===== config.mk =====
export PLATFORM = asap7
export DESIGN_NAME = sc_statemachine_levelctrl_flat
export DESIGN_NICKNAME = d
export VERILOG_FILES = /design/src/rtl/sc_statemachine_levelctrl_if.sv /design/src/rtl/sc_statemachine_levelctrl.sv /design/src/flat_wrapper.sv
export SDC_FILE = /design/constraint.sdc
export NUM_CORES = 1
export LEC_CHECK = 0
export BUFFER_PORTS_ARGS = -buffer_cell BUFx2_ASAP7_75t_R
export CAP_MARGIN = 5
export CORE_AREA = 0.8 0.8 9.8 10
export CORNER = BC
export CTS_CLUSTER_SIZE = 8
export DETAILED_ROUTE_END_ITERATION = 10
export DIE_AREA = 0 0 10.6 10.8
export HOLD_SLACK_MARGIN = 10.0
export PLACE_DENSITY_LB_ADDON = 0.08
export SLEW_MARGIN = 20
export SYNTH_ARGS = -nofsm -noshare
export SYNTH_HDL_FRONTEND = slang
export SYNTH_SLANG_ARGS = --single-unit

===== constraint.sdc =====
# times in ps, capacitances in fF
create_clock -name SC_STATEMACHINE_LEVELCTRL_CLOCK_50 -period 560 [get_ports SC_STATEMACHINE_LEVELCTRL_CLOCK_50]
set_clock_uncertainty 10 [all_clocks]
set_input_delay 112 -clock SC_STATEMACHINE_LEVELCTRL_CLOCK_50 [delete_from_list [all_inputs] [get_ports SC_STATEMACHINE_LEVELCTRL_CLOCK_50]]
set_output_delay 112 -clock SC_STATEMACHINE_LEVELCTRL_CLOCK_50 [all_outputs]
set_load 3 [all_outputs]

===== src/rtl/sc_statemachine_levelctrl_if.sv =====
// Game-control interface for the level controller: the four active-low
// player/datapath inputs and the control outputs back to the datapath.
interface sc_statemachine_levelctrl_if #(
  parameter int LEVEL_WIDTH = 3,
  parameter int LIVES_WIDTH = 2
);
  logic                   SC_STATEMACHINE_LEVELCTRL_startButton_InLow;
  logic                   SC_STATEMACHINE_LEVELCTRL_levelDone_InLow;
  logic                   SC_STATEMACHINE_LEVELCTRL_lifeLost_InLow;
  logic                   SC_STATEMACHINE_LEVELCTRL_pause_InLow;
  logic                   SC_STATEMACHINE_LEVELCTRL_clear_OutLow;
  logic                   SC_STATEMACHINE_LEVELCTRL_load_OutLow;
  logic                   SC_STATEMACHINE_LEVELCTRL_changeLevel_OutLow;
  logic [LEVEL_WIDTH-1:0] SC_STATEMACHINE_LEVELCTRL_transition_OutBUS;
  logic [LEVEL_WIDTH-1:0] SC_STATEMACHINE_LEVELCTRL_level_OutBUS;
  logic [LIVES_WIDTH-1:0] SC_STATEMACHINE_LEVELCTRL_lives_OutBUS;
  logic                   SC_STATEMACHINE_LEVELCTRL_gameOver_OutLow;
  logic                   SC_STATEMACHINE_LEVELCTRL_win_OutLow;

  // Player / datapath side: drives the requests, observes the controls.
  modport master (
    output SC_STATEMACHINE_LEVELCTRL_startButton_InLow,
    output SC_STATEMACHINE_LEVELCTRL_levelDone_InLow,
    output SC_STATEMACHINE_LEVELCTRL_lifeLost_InLow,
    output SC_STATEMACHINE_LEVELCTRL_pause_InLow,
    input  SC_STATEMACHINE_LEVELCTRL_clear_OutLow,
    input  SC_STATEMACHINE_LEVELCTRL_load_OutLow,
    input  SC_STATEMACHINE_LEVELCTRL_changeLevel_OutLow,
    input  SC_STATEMACHINE_LEVELCTRL_transition_OutBUS,
    input  SC_STATEMACHINE_LEVELCTRL_level_OutBUS,
    input  SC_STATEMACHINE_LEVELCTRL_lives_OutBUS,
    input  SC_STATEMACHINE_LEVELCTRL_gameOver_OutLow,
    input  SC_STATEMACHINE_LEVELCTRL_win_OutLow
  );

  // Controller side.
  modport slave (
    input  SC_STATEMACHINE_LEVELCTRL_startButton_InLow,
    input  SC_STATEMACHINE_LEVELCTRL_levelDone_InLow,
    input  SC_STATEMACHINE_LEVELCTRL_lifeLost_InLow,
    input  SC_STATEMACHINE_LEVELCTRL_pause_InLow,
    output SC_STATEMACHINE_LEVELCTRL_clear_OutLow,
    output SC_STATEMACHINE_LEVELCTRL_load_OutLow,
    output SC_STATEMACHINE_LEVELCTRL_changeLevel_OutLow,
    output SC_STATEMACHINE_LEVELCTRL_transition_OutBUS,
    output SC_STATEMACHINE_LEVELCTRL_level_OutBUS,
    output SC_STATEMACHINE_LEVELCTRL_lives_OutBUS,
    output SC_STATEMACHINE_LEVELCTRL_gameOver_OutLow,
    output SC_STATEMACHINE_LEVELCTRL_win_OutLow
  );
endinterface


===== src/rtl/sc_statemachine_levelctrl.sv =====
// Level/lives controller for a simple game: start-on-release, per-level
// transition dwell, level-done / life-lost / pause handling, win and game over.
module sc_statemachine_levelctrl #(
  parameter int NUM_LEVELS   = 4,
  parameter int LEVEL_WIDTH  = 3,
  parameter int LIVES        = 3,
  parameter int LIVES_WIDTH  = 2,
  parameter int TRANS_CYCLES = 1
) (
  input logic                        SC_STATEMACHINE_LEVELCTRL_CLOCK_50,
  input logic                        SC_STATEMACHINE_LEVELCTRL_RESET_InHigh,
  sc_statemachine_levelctrl_if.slave bus
);

  typedef enum logic [3:0] {
    S_RESET    = 4'd0,
    S_START    = 4'd1,
    S_IDLE     = 4'd2,
    S_RELEASE  = 4'd3,
    S_INIT     = 4'd4,
    S_TRANS    = 4'd5,
    S_PLAY     = 4'd6,
    S_PAUSE    = 4'd7,
    S_GAMEOVER = 4'd8,
    S_WIN      = 4'd9
  } state_t;

  localparam logic [15:0]            DWELL_LAST = 16'(TRANS_CYCLES - 1);
  localparam logic [LEVEL_WIDTH-1:0] LEVEL_MAX  = LEVEL_WIDTH'(NUM_LEVELS);
  localparam logic [LIVES_WIDTH-1:0] LIVES_INIT = LIVES_WIDTH'(LIVES);

  logic clk;
  logic rst;
  logic start_n, done_n, life_n, pause_n;

  assign clk     = SC_STATEMACHINE_LEVELCTRL_CLOCK_50;
  assign rst     = SC_STATEMACHINE_LEVELCTRL_RESET_InHigh;
  assign start_n = bus.SC_STATEMACHINE_LEVELCTRL_startButton_InLow;
  assign done_n  = bus.SC_STATEMACHINE_LEVELCTRL_levelDone_InLow;
  assign life_n  = bus.SC_STATEMACHINE_LEVELCTRL_lifeLost_InLow;
  assign pause_n = bus.SC_STATEMACHINE_LEVELCTRL_pause_InLow;

  state_t                 state_q, state_d;
  logic [LEVEL_WIDTH-1:0] level_q, level_d;
  logic [LIVES_WIDTH-1:0] lives_q, lives_d;
  logic [15:0]            dwell_q, dwell_d;

  logic                   clear_n, load_n, change_n, over_n, win_n;
  logic [LEVEL_WIDTH-1:0] transition;

  // State, level, lives and dwell registers; reset forces RESET immediately.
  always_ff @(posedge clk or posedge rst) begin
    if (rst) begin
      state_q <= S_RESET;
      level_q <= '0;
      lives_q <= LIVES_INIT;
      dwell_q <= '0;
    end else begin
      // NOTE: non-blocking assignments so every register samples the
      // pre-edge values computed by the combinational block.
      state_q <= state_d;
      level_q <= level_d;
      lives_q <= lives_d;
      dwell_q <= dwell_d;
    end
  end

  // Next-state, counter updates and outputs, all decoded from the current state.
  always_comb begin
    // NOTE: every variable gets a default here so no path leaves one
    // unassigned, which would otherwise infer a latch.
    state_d    = state_q;
    level_d    = level_q;
    lives_d    = lives_q;
    dwell_d    = dwell_q;
    clear_n    = 1'b1;
    load_n     = 1'b1;
    change_n   = 1'b1;
    over_n     = 1'b1;
    win_n      = 1'b1;
    transition = '0;

    case (state_q)
      S_RESET: state_d = S_START;

      S_START: begin
        load_n  = 1'b0;
        lives_d = LIVES_INIT;
        level_d = '0;
        state_d = S_IDLE;
      end

      S_IDLE:    if (!start_n) state_d = S_RELEASE;

      // The game begins when the button is let go, not when it is pressed.
      S_RELEASE: if (start_n) state_d = S_INIT;

      S_INIT: begin
        clear_n = 1'b0;
        level_d = LEVEL_WIDTH'(1);
        dwell_d = '0;
        state_d = S_TRANS;
      end

      S_TRANS: begin
        change_n   = 1'b0;
        transition = level_q;
        if (dwell_q == DWELL_LAST) begin
          dwell_d = '0;
          state_d = S_PLAY;
        end else begin
          dwell_d = dwell_q + 16'd1;
        end
      end

      // Same-clock requests resolve as levelDone > lifeLost > pause.
      S_PLAY: begin
        if (!done_n) begin
          if (level_q < LEVEL_MAX) begin
            level_d = level_q + LEVEL_WIDTH'(1);
            dwell_d = '0;
            state_d = S_TRANS;
          end else begin
            state_d = S_WIN;
          end
        end else if (!life_n) begin
          if (lives_q > LIVES_WIDTH'(1)) begin
            lives_d = lives_q - LIVES_WIDTH'(1);
            dwell_d = '0;
            state_d = S_TRANS;
          end else begin
            lives_d = '0;
            state_d = S_GAMEOVER;
          end
        end else if (!pause_n) begin
          state_d = S_PAUSE;
        end
      end

      S_PAUSE: if (pause_n) state_d = S_PLAY;

      S_GAMEOVER: begin
        over_n     = 1'b0;
        transition = '1;
        if (!start_n) state_d = S_START;
      end

      S_WIN: begin
        win_n      = 1'b0;
        transition = '1;
        if (!start_n) state_d = S_START;
      end

      default: state_d = S_IDLE;
    endcase
  end

  assign bus.SC_STATEMACHINE_LEVELCTRL_clear_OutLow       = clear_n;
  assign bus.SC_STATEMACHINE_LEVELCTRL_load_OutLow        = load_n;
  assign bus.SC_STATEMACHINE_LEVELCTRL_changeLevel_OutLow = change_n;
  assign bus.SC_STATEMACHINE_LEVELCTRL_transition_OutBUS  = transition;
  assign bus.SC_STATEMACHINE_LEVELCTRL_level_OutBUS       = level_q;
  assign bus.SC_STATEMACHINE_LEVELCTRL_lives_OutBUS       = lives_q;
  assign bus.SC_STATEMACHINE_LEVELCTRL_gameOver_OutLow    = over_n;
  assign bus.SC_STATEMACHINE_LEVELCTRL_win_OutLow         = win_n;

endmodule


===== src/flat_wrapper.sv =====
// flat-port wrapper written by rule: the top's interface ports become plain ports
module sc_statemachine_levelctrl_flat 
#(
  parameter int NUM_LEVELS   = 4,
  parameter int LEVEL_WIDTH  = 3,
  parameter int LIVES        = 3,
  parameter int LIVES_WIDTH  = 2,
  parameter int TRANS_CYCLES = 1
)
  (SC_STATEMACHINE_LEVELCTRL_CLOCK_50, SC_STATEMACHINE_LEVELCTRL_RESET_InHigh, bus_SC_STATEMACHINE_LEVELCTRL_startButton_InLow, bus_SC_STATEMACHINE_LEVELCTRL_levelDone_InLow, bus_SC_STATEMACHINE_LEVELCTRL_lifeLost_InLow, bus_SC_STATEMACHINE_LEVELCTRL_pause_InLow, bus_SC_STATEMACHINE_LEVELCTRL_clear_OutLow, bus_SC_STATEMACHINE_LEVELCTRL_load_OutLow, bus_SC_STATEMACHINE_LEVELCTRL_changeLevel_OutLow, bus_SC_STATEMACHINE_LEVELCTRL_transition_OutBUS, bus_SC_STATEMACHINE_LEVELCTRL_level_OutBUS, bus_SC_STATEMACHINE_LEVELCTRL_lives_OutBUS, bus_SC_STATEMACHINE_LEVELCTRL_gameOver_OutLow, bus_SC_STATEMACHINE_LEVELCTRL_win_OutLow);
  sc_statemachine_levelctrl_if #(.LEVEL_WIDTH(LEVEL_WIDTH), .LIVES_WIDTH(LIVES_WIDTH)) bus_i ();
  input logic SC_STATEMACHINE_LEVELCTRL_CLOCK_50;
  input logic SC_STATEMACHINE_LEVELCTRL_RESET_InHigh;
  input wire logic [$bits(bus_i.SC_STATEMACHINE_LEVELCTRL_startButton_InLow)-1:0] bus_SC_STATEMACHINE_LEVELCTRL_startButton_InLow;
  input wire logic [$bits(bus_i.SC_STATEMACHINE_LEVELCTRL_levelDone_InLow)-1:0] bus_SC_STATEMACHINE_LEVELCTRL_levelDone_InLow;
  input wire logic [$bits(bus_i.SC_STATEMACHINE_LEVELCTRL_lifeLost_InLow)-1:0] bus_SC_STATEMACHINE_LEVELCTRL_lifeLost_InLow;
  input wire logic [$bits(bus_i.SC_STATEMACHINE_LEVELCTRL_pause_InLow)-1:0] bus_SC_STATEMACHINE_LEVELCTRL_pause_InLow;
  output wire logic [$bits(bus_i.SC_STATEMACHINE_LEVELCTRL_clear_OutLow)-1:0] bus_SC_STATEMACHINE_LEVELCTRL_clear_OutLow;
  output wire logic [$bits(bus_i.SC_STATEMACHINE_LEVELCTRL_load_OutLow)-1:0] bus_SC_STATEMACHINE_LEVELCTRL_load_OutLow;
  output wire logic [$bits(bus_i.SC_STATEMACHINE_LEVELCTRL_changeLevel_OutLow)-1:0] bus_SC_STATEMACHINE_LEVELCTRL_changeLevel_OutLow;
  output wire logic [$bits(bus_i.SC_STATEMACHINE_LEVELCTRL_transition_OutBUS)-1:0] bus_SC_STATEMACHINE_LEVELCTRL_transition_OutBUS;
  output wire logic [$bits(bus_i.SC_STATEMACHINE_LEVELCTRL_level_OutBUS)-1:0] bus_SC_STATEMACHINE_LEVELCTRL_level_OutBUS;
  output wire logic [$bits(bus_i.SC_STATEMACHINE_LEVELCTRL_lives_OutBUS)-1:0] bus_SC_STATEMACHINE_LEVELCTRL_lives_OutBUS;
  output wire logic [$bits(bus_i.SC_STATEMACHINE_LEVELCTRL_gameOver_OutLow)-1:0] bus_SC_STATEMACHINE_LEVELCTRL_gameOver_OutLow;
  output wire logic [$bits(bus_i.SC_STATEMACHINE_LEVELCTRL_win_OutLow)-1:0] bus_SC_STATEMACHINE_LEVELCTRL_win_OutLow;
  assign bus_i.SC_STATEMACHINE_LEVELCTRL_startButton_InLow = bus_SC_STATEMACHINE_LEVELCTRL_startButton_InLow;
  assign bus_i.SC_STATEMACHINE_LEVELCTRL_levelDone_InLow = bus_SC_STATEMACHINE_LEVELCTRL_levelDone_InLow;
  assign bus_i.SC_STATEMACHINE_LEVELCTRL_lifeLost_InLow = bus_SC_STATEMACHINE_LEVELCTRL_lifeLost_InLow;
  assign bus_i.SC_STATEMACHINE_LEVELCTRL_pause_InLow = bus_SC_STATEMACHINE_LEVELCTRL_pause_InLow;
  assign bus_SC_STATEMACHINE_LEVELCTRL_clear_OutLow = bus_i.SC_STATEMACHINE_LEVELCTRL_clear_OutLow;
  assign bus_SC_STATEMACHINE_LEVELCTRL_load_OutLow = bus_i.SC_STATEMACHINE_LEVELCTRL_load_OutLow;
  assign bus_SC_STATEMACHINE_LEVELCTRL_changeLevel_OutLow = bus_i.SC_STATEMACHINE_LEVELCTRL_changeLevel_OutLow;
  assign bus_SC_STATEMACHINE_LEVELCTRL_transition_OutBUS = bus_i.SC_STATEMACHINE_LEVELCTRL_transition_OutBUS;
  assign bus_SC_STATEMACHINE_LEVELCTRL_level_OutBUS = bus_i.SC_STATEMACHINE_LEVELCTRL_level_OutBUS;
  assign bus_SC_STATEMACHINE_LEVELCTRL_lives_OutBUS = bus_i.SC_STATEMACHINE_LEVELCTRL_lives_OutBUS;
  assign bus_SC_STATEMACHINE_LEVELCTRL_gameOver_OutLow = bus_i.SC_STATEMACHINE_LEVELCTRL_gameOver_OutLow;
  assign bus_SC_STATEMACHINE_LEVELCTRL_win_OutLow = bus_i.SC_STATEMACHINE_LEVELCTRL_win_OutLow;
  sc_statemachine_levelctrl #(.NUM_LEVELS(NUM_LEVELS), .LEVEL_WIDTH(LEVEL_WIDTH), .LIVES(LIVES), .LIVES_WIDTH(LIVES_WIDTH), .TRANS_CYCLES(TRANS_CYCLES)) u_core (.SC_STATEMACHINE_LEVELCTRL_CLOCK_50(SC_STATEMACHINE_LEVELCTRL_CLOCK_50), .SC_STATEMACHINE_LEVELCTRL_RESET_InHigh(SC_STATEMACHINE_LEVELCTRL_RESET_InHigh), .bus(bus_i));
endmodule

==> results of run 1 <==
## cell type report
type	count	area (µm²)	area share, %
multi-input cells	127	14.65	48.16
tie cells	25	1.094	3.594
well taps	68	1.983	6.517
inverters	33	1.458	4.792
clock buffers	4	0.4520	1.485
flip-flops and latches	25	9.477	31.15
repair buffers	18	1.312	4.312
## cell usage in the layout, fill, tap and decap left out, types with 3 or more instances in the layout
cell type     n
OR2x2         7
AND2x2        6
INVx1        32
NOR2x1        7
OR4x1         6
AOI21x1       4
OAI21x1       6
AO31x2        7
BUFx2        21
OR3x1        16
AO21x1        8
AND3x2        7
TIEHIx1      25
NAND2x1       7
DFFASRHQNx1  25
AOI211x1      4
AND3x1        9
OA21x2        7
OA211x2       3
AND4x1        3
AND5x1        3
OA31x2        3
## state kept, by name (all words and copies together), names as in the netlist
name and cells:
u_core.dwell_q 16, u_core.state_q 4, u_core.bus.SC_STATEMACHINE_LEVELCTRL_level_OutBUS 3, u_core.bus.SC_STATEMACHINE_LEVELCTRL_lives_OutBUS 2
## synthesized netlist by cell type
library cell / instances
AOI21x1: 4
AND2x2: 6
NOR3x1: 1
INVx2: 1
XNOR2x2: 2
AND3x4: 2
OA31x2: 3
OR2x2: 7
NAND2x2: 1
AND4x1: 3
NOR2x1: 7
AO211x2: 1
OA211x2: 3
DFFASRHQNx1: 25
NAND2x1: 7
AO31x2: 7
NOR2x2: 1
AND3x1: 9
AND5x1: 3
BUFx6f: 7
INVx1: 32
AO32x1: 2
OAI21x1: 6
TIEHIx1: 1
AND3x2: 7
AO21x1: 8
OA21x2: 7
AOI211x1: 4
OR4x1: 6
OR3x1: 16
BUFx3: 2
OR5x1: 2
XNOR2x1: 1
BUFx2: 4
OAI22x1: 1
## worst reg2reg max path: stages (launching register included)
cell and delay (ps):
DFFASRHQNx1 75, NOR2x2 19, AND3x1 34, AND3x4 35
AOI211x1 60, AND5x1 40, OA21x2 16
## metrics by stage
stage	utilization, %	setup WS, ps
after floorplan	-	291.0
after global placement	36.43	241.0
after detailed placement	36.43	238.3
after CTS	36.98	200.0
after global routing	36.98	190.8
final	36.98	203.1
## layer usage
| layer | part of all wire [%] | routed length, µm | vias to the layer above | global-route usage (%) |
|---|---|---|---|---|
| M1 | - | - | 725 | - |
| M2 | 48 | 255 | 1091 | 15.72 |
| M3 | 46 | 245 | 71 | 11.11 |
| M4 | 4.7 | 25 | 12 | 1.249 |
| M5 | 1.3 | 7 | 0 | 1.278 |
| M6 | 0 | 0 | 0 | 0 |
| M7 | 0 | 0 | - | 0 |
## where the power goes
part	total (µW)	internal (µW)	switching [µW]	leakage, µW
logic	5.47	1.32	4.13	0.0142
clock network	41.6	19.6	22.0	0.000359
registers	46.6	46.6	0	0.00288
## cells by family after synthesis
kind of cell | share of synthesized area (%)
compound gates | 24.09
xor+xnor | 1.828
buf+inv | 10.86
flops | 34.95
other cells | 0.1613
simple gates | 28.12
## how the worst max path moves through the flow
stage,to,cells after the start,slack (ps),startpoint
finish,bus_SC_STATEMACHINE_LEVELCTRL_transition_OutBUS[1],4,203,u_core.state_q[1]
global route,bus_SC_STATEMACHINE_LEVELCTRL_transition_OutBUS[2],4,191,u_core.state_q[1]
CTS,bus_SC_STATEMACHINE_LEVELCTRL_transition_OutBUS[1],4,200,u_core.state_q[1]
detailed placement,u_core.dwell_q[8],7,238,bus_SC_STATEMACHINE_LEVELCTRL_levelDone_InLow
global placement,u_core.dwell_q[8],7,241,bus_SC_STATEMACHINE_LEVELCTRL_levelDone_InLow
floorplan,bus_SC_STATEMACHINE_LEVELCTRL_transition_OutBUS[0],5,291,u_core.state_q[1]
==> run_results.csv, run 1 <==
group,metric,value,unit
synthesis,yosys.area.top_type,"DFFASRHQNx1",
placement,gp_congestion,0.5387,
cells_and_area,nets,239,
worst_setup_path,end_kind,"primary output",
worst_setup_path,critical_path.cell_chain,"INVx1, OR4x1, OAI21x1, BUFx2",
worst_hold_path,hold_class,"flip-flop to flip-flop",
floorplan,start_util,32.96,%
floorplan,die_x,10.60,µm
routing,drtPass1Iterations,2,
timing,fmax,2802,MHz
cells_and_area,diodes,0,
clock_network,hold_buffers,0,
synthesis,ys_ff_latch,25,
placement,dpl.hpwl,385.3,µm
floorplan,fp-row-count,34,
clock_network,cts_resized,0,
cells_and_area,layout.cells.non_filler,300,
routing,wl,534,µm
floorplan,die-area,114.5,µm²
timing,hold_violations,0,
status,status,"finished clean",
pwr,ir_drop,901.9,µV
synthesis,synthDistinctLibCells,35,
timing,period_minus_slack,356.9,ps
pwr,p_leak,0.01742,µW
worst_setup_path,r2r_cells,6,
worst_setup_path,critical_path.max_fanout,12,
placement,dpl.cell_count,296,
clock_network,numCtsBuffers,3,
pwr,totalPowerFinal,93.64,µW
timing,min_period_over_period,63.73,%
worst_setup_path,max_stage_delay,67,ps
floorplan,ios,19,
global_route,grt_pass1_wl,864,µm
timing,slew_violations,0,
worst_setup_path,critical_path_buf_inv_count,2,
timing,holdWs,33.64,ps
timing,finalSetupTns,0,ps
worst_setup_path,rr_startpoint,"u_core.state_q[2]",
job,maxCapViolations,0,
timing,setup_viol,0,
synthesis,synth_area_leaders,"DFFASRHQNx1 35%, AO31x2 6.0%, INVx1 5.2%",
routing,avgRoutedWirePerCell,1.780,µm
floorplan,die_h,10.80,µm
clock_network,cts_max_level,1,
global_route,grt_overflow,0,
worst_setup_path,r2r_slack,259,ps
cells_and_area,fill_cells,460,
floorplan,core,82.29,µm²
synthesis,synth_top_area_share,34.95,%
worst_hold_path,whs_path_depth,1,
worst_setup_path,critPathLaunchType,"flip-flop",
timing,rsz0062_at_grt,"false",
worst_setup_path,crit_family,"flip-flops",
routing,drc,0,
pwr,powerDensity,3077,nW/µm²
global_route,grt_pass1_vias,1662,
clock_network,clkTransAtPathRegs,33,ps
placement,placed_cell_area,29.98,µm²
routing,vias,1899,
timing,relSlewSlack,48.85,%
clock_network,clk_path_buf_depth,2,
routing,dr.first_iter.drc_count,34,
clock_network,post-cts-setup-buffers,0,
synthesis,ys_seq_area_share,34.95,%
placement,portBuffers,18,
clock_network,cts_root_buffer,"BUFx2",
synthesis,syn_area,27.12,µm²
global_route,grt_start_max_net_pins,26,
clock_network,cts_tree,"done",
clock_network,clk_latency,38,ps
synthesis,avgSynthCellArea,0.1363,µm²
cells_and_area,final_area,30.43,µm²
worst_setup_path,crit_arrival,235,ps
worst_setup_path,slowest_stage,"DFFASRHQNx1",
clock_network,cts_sinks,25,
global_route,track_usage,6.013,%
routing,ant_nets,0,
synthesis,yosys_warnings,1,
worst_setup_path,cp.required,438,ps
synthesis,synth_cells,199,
cells_and_area,drive_above_1_share,30.17,%
worst_setup_path,r2r_end,"u_core.dwell_q[8]",
routing,vias_per_cell,6.330,
worst_setup_path,path_class,"flip-flop to primary output",
timing,worst_slew_pin_slew,163.7,ps
cells_and_area,syn2layout_area_growth,12.20,%
Note: power is estimated with default switching activity, not from simulation.
==> run 2: changes to the inputs <==
==> constraint.sdc (replaced) <==
# times in ps, capacitances in fF
create_clock -name SC_STATEMACHINE_LEVELCTRL_CLOCK_50 -period 292 [get_ports SC_STATEMACHINE_LEVELCTRL_CLOCK_50]
set_clock_uncertainty 10 [all_clocks]
set_input_delay 58.4 -clock SC_STATEMACHINE_LEVELCTRL_CLOCK_50 [delete_from_list [all_inputs] [get_ports SC_STATEMACHINE_LEVELCTRL_CLOCK_50]]
set_output_delay 58.4 -clock SC_STATEMACHINE_LEVELCTRL_CLOCK_50 [all_outputs]
set_load 3 [all_outputs]
==> run 2 against run 1 <==
Effect of this change:
- via count is 2.1% higher
- non-clock buffer count is 7 higher
- largest power group unchanged
- sequential share of layout area is 0.63 points lower
- cell count is 2.3% higher
- highest routed layer unchanged
==> run_results.csv, run 2 (synthesized netlist as in run 1, its figures left out) <==
group,metric,value,unit
status,status,"finished clean",
clock_network,clkTransAtPathRegs,34,ps
timing,fmax,3544,MHz
routing,vias,1939,
timing,slew_violations,0,
worst_hold_path,hold_class,"input port to async pin",
routing,dr.first_iter.drc_count,48,
routing,ant_nets,0,
cells_and_area,diodes,0,
timing,final.setup.worst_slack,9.813,ps
cells_and_area,final_common_cell,"INVx1",
global_route,grt_start_max_net_pins,15,
clock_network,numCtsBuffers,3,
pwr,ir_drop,1599,µV
pwr,powerDensity,5787,nW/µm²
routing,dr_wl_m4,23,µm
global_route,grt_pass1_vias,1753,
floorplan,die-area,114.5,µm²
cells_and_area,drive_above_1_share,32.64,%
cells_and_area,mostFrequentLayoutCells,"32 x INVx1, 25 x DFFASRHQNx1, 25 x TIEHIx1",
global_route,grt_overflow,0,
floorplan,core,82.29,µm²
worst_setup_path,crit_arrival,214,ps
worst_setup_path,end_kind,"primary output",
placement,portBuffers,18,
clock_network,post-cts-setup-buffers,0,
worst_setup_path,critical_path.max_fanout,9,
global_route,track_usage,6.139,%
cells_and_area,syn2layout_area_growth,14.52,%
clock_network,clk_path_buf_depth,2,
floorplan,fp-row-count,34,
routing,vias_per_cell,6.316,
worst_setup_path,critPathLaunchType,"flip-flop",
placement,post-place-ws,43.29,ps
global_route,use_m4,1.249,%
routing,wl_m3,269,µm
routing,wl,541,µm
timing,rsz0062_at_grt,"false",
worst_setup_path,max_stage_delay,65,ps
worst_setup_path,cp.required,224,ps
clock_network,cts_tree,"done",
cells_and_area,fill_cells,436,
pwr,p_leak,0.01818,µW
timing,worst_slew_pin_slew,89.71,ps
cells_and_area,nets,246,
global_route,m2_usage,14.74,%
worst_setup_path,r2r_slack,42,ps
timing,hold_violations,0,
clock_network,cts_sinks,25,
placement,gp_congestion,0.5382,
worst_setup_path,slowest_stage,"DFFASRHQNx1",
worst_setup_path,path_class,"flip-flop to primary output",
global_route,m3_usage,12.57,%
floorplan,die_h,10.80,µm
clock_network,clk_latency,38,ps
routing,wl_m2,241,µm
floorplan,die_x,10.60,µm
clock_network,cts_max_level,1,
routing,drc,0,
placement,dpl.hpwl,403.1,µm
timing,period_minus_slack,282.2,ps
timing,finalSetupTns,0,ps
clock_network,cts_root_buffer,"BUFx2",
job,maxCapViolations,0,
cells_and_area,largest-register,"u_core.dwell_q",
routing,avgRoutedWirePerCell,1.762,µm
routing,drtPass1Iterations,3,
floorplan,start_util,32.96,%
cells_and_area,largest_register_ffs,16,
global_route,grt_pass1_wl,878,µm
floorplan,ios,19,
timing,setup_viol,0,
timing,relSlewSlack,71.97,%
timing,min_period_over_period,96.64,%
worst_setup_path,critical_path.cell_chain,"INVx1, OR4x2, OAI21x1, BUFx2",
global_route,gr-max-usage-layer,"M2",
-- run 2: cell count changes in the layout (fill, tap and decap cells not counted), sizes merged --
cell,previous run,this run
BUF,22,29
-- run 2: repair_timing --
item | in CTS | in global routing
resized for setup | 1 | 0
setup endpoints to repair | 2 | 0
hold buffers | 0 | 0
-- run 2: layer usage --
metal	vias up	share of wire (%)
M1	740	-
M2	1118	45
M3	69	50
M4	12	4.3
M5	0	1.3
M6	0	0
M7	-	0
-- run 2: final timing paths --
kind,endpoint,depth (start not counted),start
min in group SC_STATEMACHINE_LEVELCTRL_CLOCK_50,flip-flop,1,flip-flop
worst min-delay path,u_core.dwell_q[5],2,SC_STATEMACHINE_LEVELCTRL_RESET_InHigh
worst max-delay path,bus_SC_STATEMACHINE_LEVELCTRL_transition_OutBUS[0],4,u_core.state_q[1]
worst max register to register,u_core.dwell_q[7],6,u_core.state_q[2]
max in group asynchronous,u_core.state_q[1],3,SC_STATEMACHINE_LEVELCTRL_RESET_InHigh
worst min register to register,flip-flop,1,flip-flop
-- run 2: final cells by class --
type	count	area, µm²	share of cell area [%]
tap	68	1.983	6.385
multi-input combinational	127	14.67	47.23
timing repair buffer	25	1.925	6.197
clock buffer	4	0.4520	1.455
tie	25	1.094	3.521
inverter	33	1.458	4.695
sequential	25	9.477	30.52
-- run 2: through the flow --
stage / cells / instance area (µm²) / power [µW] / hold WS (ps) / utilization (%)
3_5_place_dp: 303 / 30.59 / 103.2 / 33.86 / 37.17
6_report: 307 / 31.06 / 179.7 / 23.26 / 37.74
4_1_cts: 307 / 31.06 / 182.2 / 22.79 / 37.74
5_1_grt: 307 / 31.06 / 186.4 / 23.13 / 37.74
3_3_place_gp: 303 / 30.59 / 103.3 / 34.24 / 37.17
2_1_floorplan: 223 / 28.17 / 99.65 / 30.87 / -
-- run 2: report_power, final --
part	switching, µW	internal (µW)
Sequential	0	89.2
Combinational	8.07	2.89
Clock	42.0	37.5
-- run 2: worst max-delay path: cells and delay by family (launching register included) --
family          cells  cell delay (ps)
flops               1               65
simple gates        1               52
buf+inv             2               43
compound gates      1               13
==> run 3: changes to the inputs <==
--- a/config.mk
+++ b/config.mk
@@ -13,7 +13,7 @@
 export DETAILED_ROUTE_END_ITERATION = 10
 export DIE_AREA = 0 0 10.6 10.8
 export HOLD_SLACK_MARGIN = 10.0
-export PLACE_DENSITY_LB_ADDON = 0.08
+export PLACE_DENSITY = 0.61
 export SLEW_MARGIN = 20
 export SYNTH_ARGS = -nofsm -noshare
 export SYNTH_HDL_FRONTEND = slang
==> run 3 against run 2 <==
Effect of this change:
- utilization decreased by 0.21 points
- cell count down 0.65%
- worst hold slack better by 10 ps
- combinational power hardly changed
- die area unchanged
- critical path depth is the same
- first-iteration DRC count shrank 2.1%
- register-to-register slack about the same
- wire length fell by 9.4%
- sequential share of layout area increased by 0.17 points
- critical path type unchanged
==> run_results.csv, run 3 (synthesized netlist as in run 1, its figures left out) <==
group,metric,value,unit
status,status,"finished clean",
clock_network,cts_sinks,25,
routing,dr.first_iter.drc_count,47,
timing,finalSetupTns,0,ps
clock_network,numCtsBuffers,3,
worst_setup_path,rr_startpoint,"u_core.state_q[0]",
floorplan,die-area,114.5,µm²
job,maxCapViolations,0,
floorplan,core,82.29,µm²
placement,portBuffers,18,
worst_setup_path,end_kind,"primary output",
worst_setup_path,cp.required,224,ps
timing,fmax,3523,MHz
global_route,grt_pass1_wl,815,µm
clock_network,clk_latency,37,ps
routing,wl,490,µm
cells_and_area,largest_register_ffs,16,
global_route,grt_overflow,0,
global_route,track_usage,5.446,%
worst_setup_path,critical_path.max_fanout,12,
timing,worst_slew_pin_slew,120.0,ps
clock_network,cts_max_level,1,
pwr,powerDensity,5774,nW/µm²
worst_setup_path,critical_path.cell_chain,"INVx2, OR4x2, OAI21x1, BUFx2",
cells_and_area,nets,244,
worst_setup_path,path_class,"flip-flop to primary output",
clock_network,clkTransAtPathRegs,33,ps
cells_and_area,finish.utilization,37.53,%
timing,rsz0062_at_grt,"false",
cells_and_area,syn2layout_area_growth,13.87,%
worst_setup_path,critical_path_buf_inv_count,2,
routing,ant_nets,0,
floorplan,die_h,10.80,µm
timing,setup_viol,0,
floorplan,ios,19,
routing,vias_per_cell,6.046,
global_route,grt_pass1_vias,1709,
floorplan,die_x,10.60,µm
floorplan,fp-row-count,34,
routing,vias,1844,
routing,avgRoutedWirePerCell,1.607,µm
routing,drtPass1Iterations,2,
worst_setup_path,crit_arrival,215,ps
cells_and_area,drive_above_1_share,32.07,%
pwr,p_leak,0.01797,µW
floorplan,start_util,32.96,%
cells_and_area,mostFrequentLayoutCells,"32 x INVx1, 25 x DFFASRHQNx1, 25 x TIEHIx1",
global_route,grt_start_max_net_pins,19,
timing,period_minus_slack,283.9,ps
timing,slew_violations,0,
pwr,ir_drop,1664,µV
placement,gp_congestion,0.5810,
timing,relSlewSlack,62.50,%
worst_setup_path,startpoint,"u_core.state_q[3]",
clock_network,clk_path_buf_depth,2,
worst_setup_path,r2r_slack,41,ps
cells_and_area,final_common_cell,"INVx1",
placement,dpl.hpwl,366.8,µm
pwr,totalPowerFinal,178.3,µW
worst_setup_path,crit_family,"flip-flops",
cells_and_area,diodes,0,
cells_and_area,fill_cells,418,
cells_and_area,largest-register,"u_core.dwell_q",
clock_network,post-cts-setup-buffers,0,
worst_hold_path,hold_class,"flip-flop to flip-flop",
clock_network,cts_tree,"done",
clock_network,cts_root_buffer,"BUFx2",
worst_setup_path,max_stage_delay,71,ps
timing,hold_violations,0,
worst_setup_path,critPathLaunchType,"flip-flop",
timing,min_period_over_period,97.22,%
routing,drc,0,
worst_setup_path,slowest_stage,"DFFASRHQNx1",
-- run 3: changes by cell type in the layout (fill, tap and decap cells not counted) --
| cell | before | now |
|---|---|---|
| BUFx3 | 7 | 5 |
-- run 3: worst reg2reg max path, delay by kind of cell, from the launching register on --
kind / cells / stage delay [ps]
simple gates: 3 / 81
buf+inv: 1 / 25
compound gates: 3 / 52
flops: 1 / 72
-- run 3: timing repair --
action | in CTS | in global routing
gates resized for setup | 1 | 0
hold buffers | 0 | 0
setup endpoints to repair | 3 | 0
-- run 3: worst paths after layout --
check	cells past startpoint	endpoint
setup / recovery	4	bus_SC_STATEMACHINE_LEVELCTRL_transition_OutBUS[0]
hold / removal	1	flip-flop
setup reg to reg	7	u_core.dwell_q[8]
hold reg to reg	1	flip-flop
max in group asynchronous	3	u_core.state_q[0]
min in group asynchronous	2	u_core.dwell_q[1]
-- run 3: per-layer routing --
| layer | vias to the layer above | track usage, % | routed length, µm |
|---|---|---|---|
| M5 | 0 | 1.015 | 7 |
| M6 | 0 | 0 | 0 |
| M4 | 9 | 0.9276 | 36 |
| M3 | 89 | 10.44 | 227 |
| M2 | 1010 | 14.10 | 219 |
| M7 | - | 0 | 0 |
| M1 | 736 | - | - |
-- run 3: through the flow --
step / cells / worst slack, ps / hold WS [ps] / area (µm²)
global route: 305 / 1.654 / 34.74 / 30.88
global placement: 301 / 46.42 / 33.37 / 30.41
floorplan: 223 / 63.44 / 30.87 / 28.17
detailed placement: 301 / 44.39 / 33.73 / 30.41
CTS: 305 / 10.18 / 33.86 / 30.88
finish: 305 / 8.118 / 33.61 / 30.88
-- run 3: where the power goes --
group          switching, µW  total, µW  internal [µW]
logic                   8.01       10.9           2.90
registers                  0       89.3           89.3
clock network           40.6       78.1           37.5
total                   48.6        178            130
-- run 3: final cells by class --
type	count	area, µm²	share of cell area (%)
Tap cell	68	1.983	6.421
Inverter	33	1.458	4.721
Tie cell	25	1.094	3.541
Sequential cell	25	9.477	30.69
Timing Repair Buffer	23	1.750	5.666
Clock buffer	4	0.4520	1.464
Multi-Input combinational cell	127	14.67	47.50
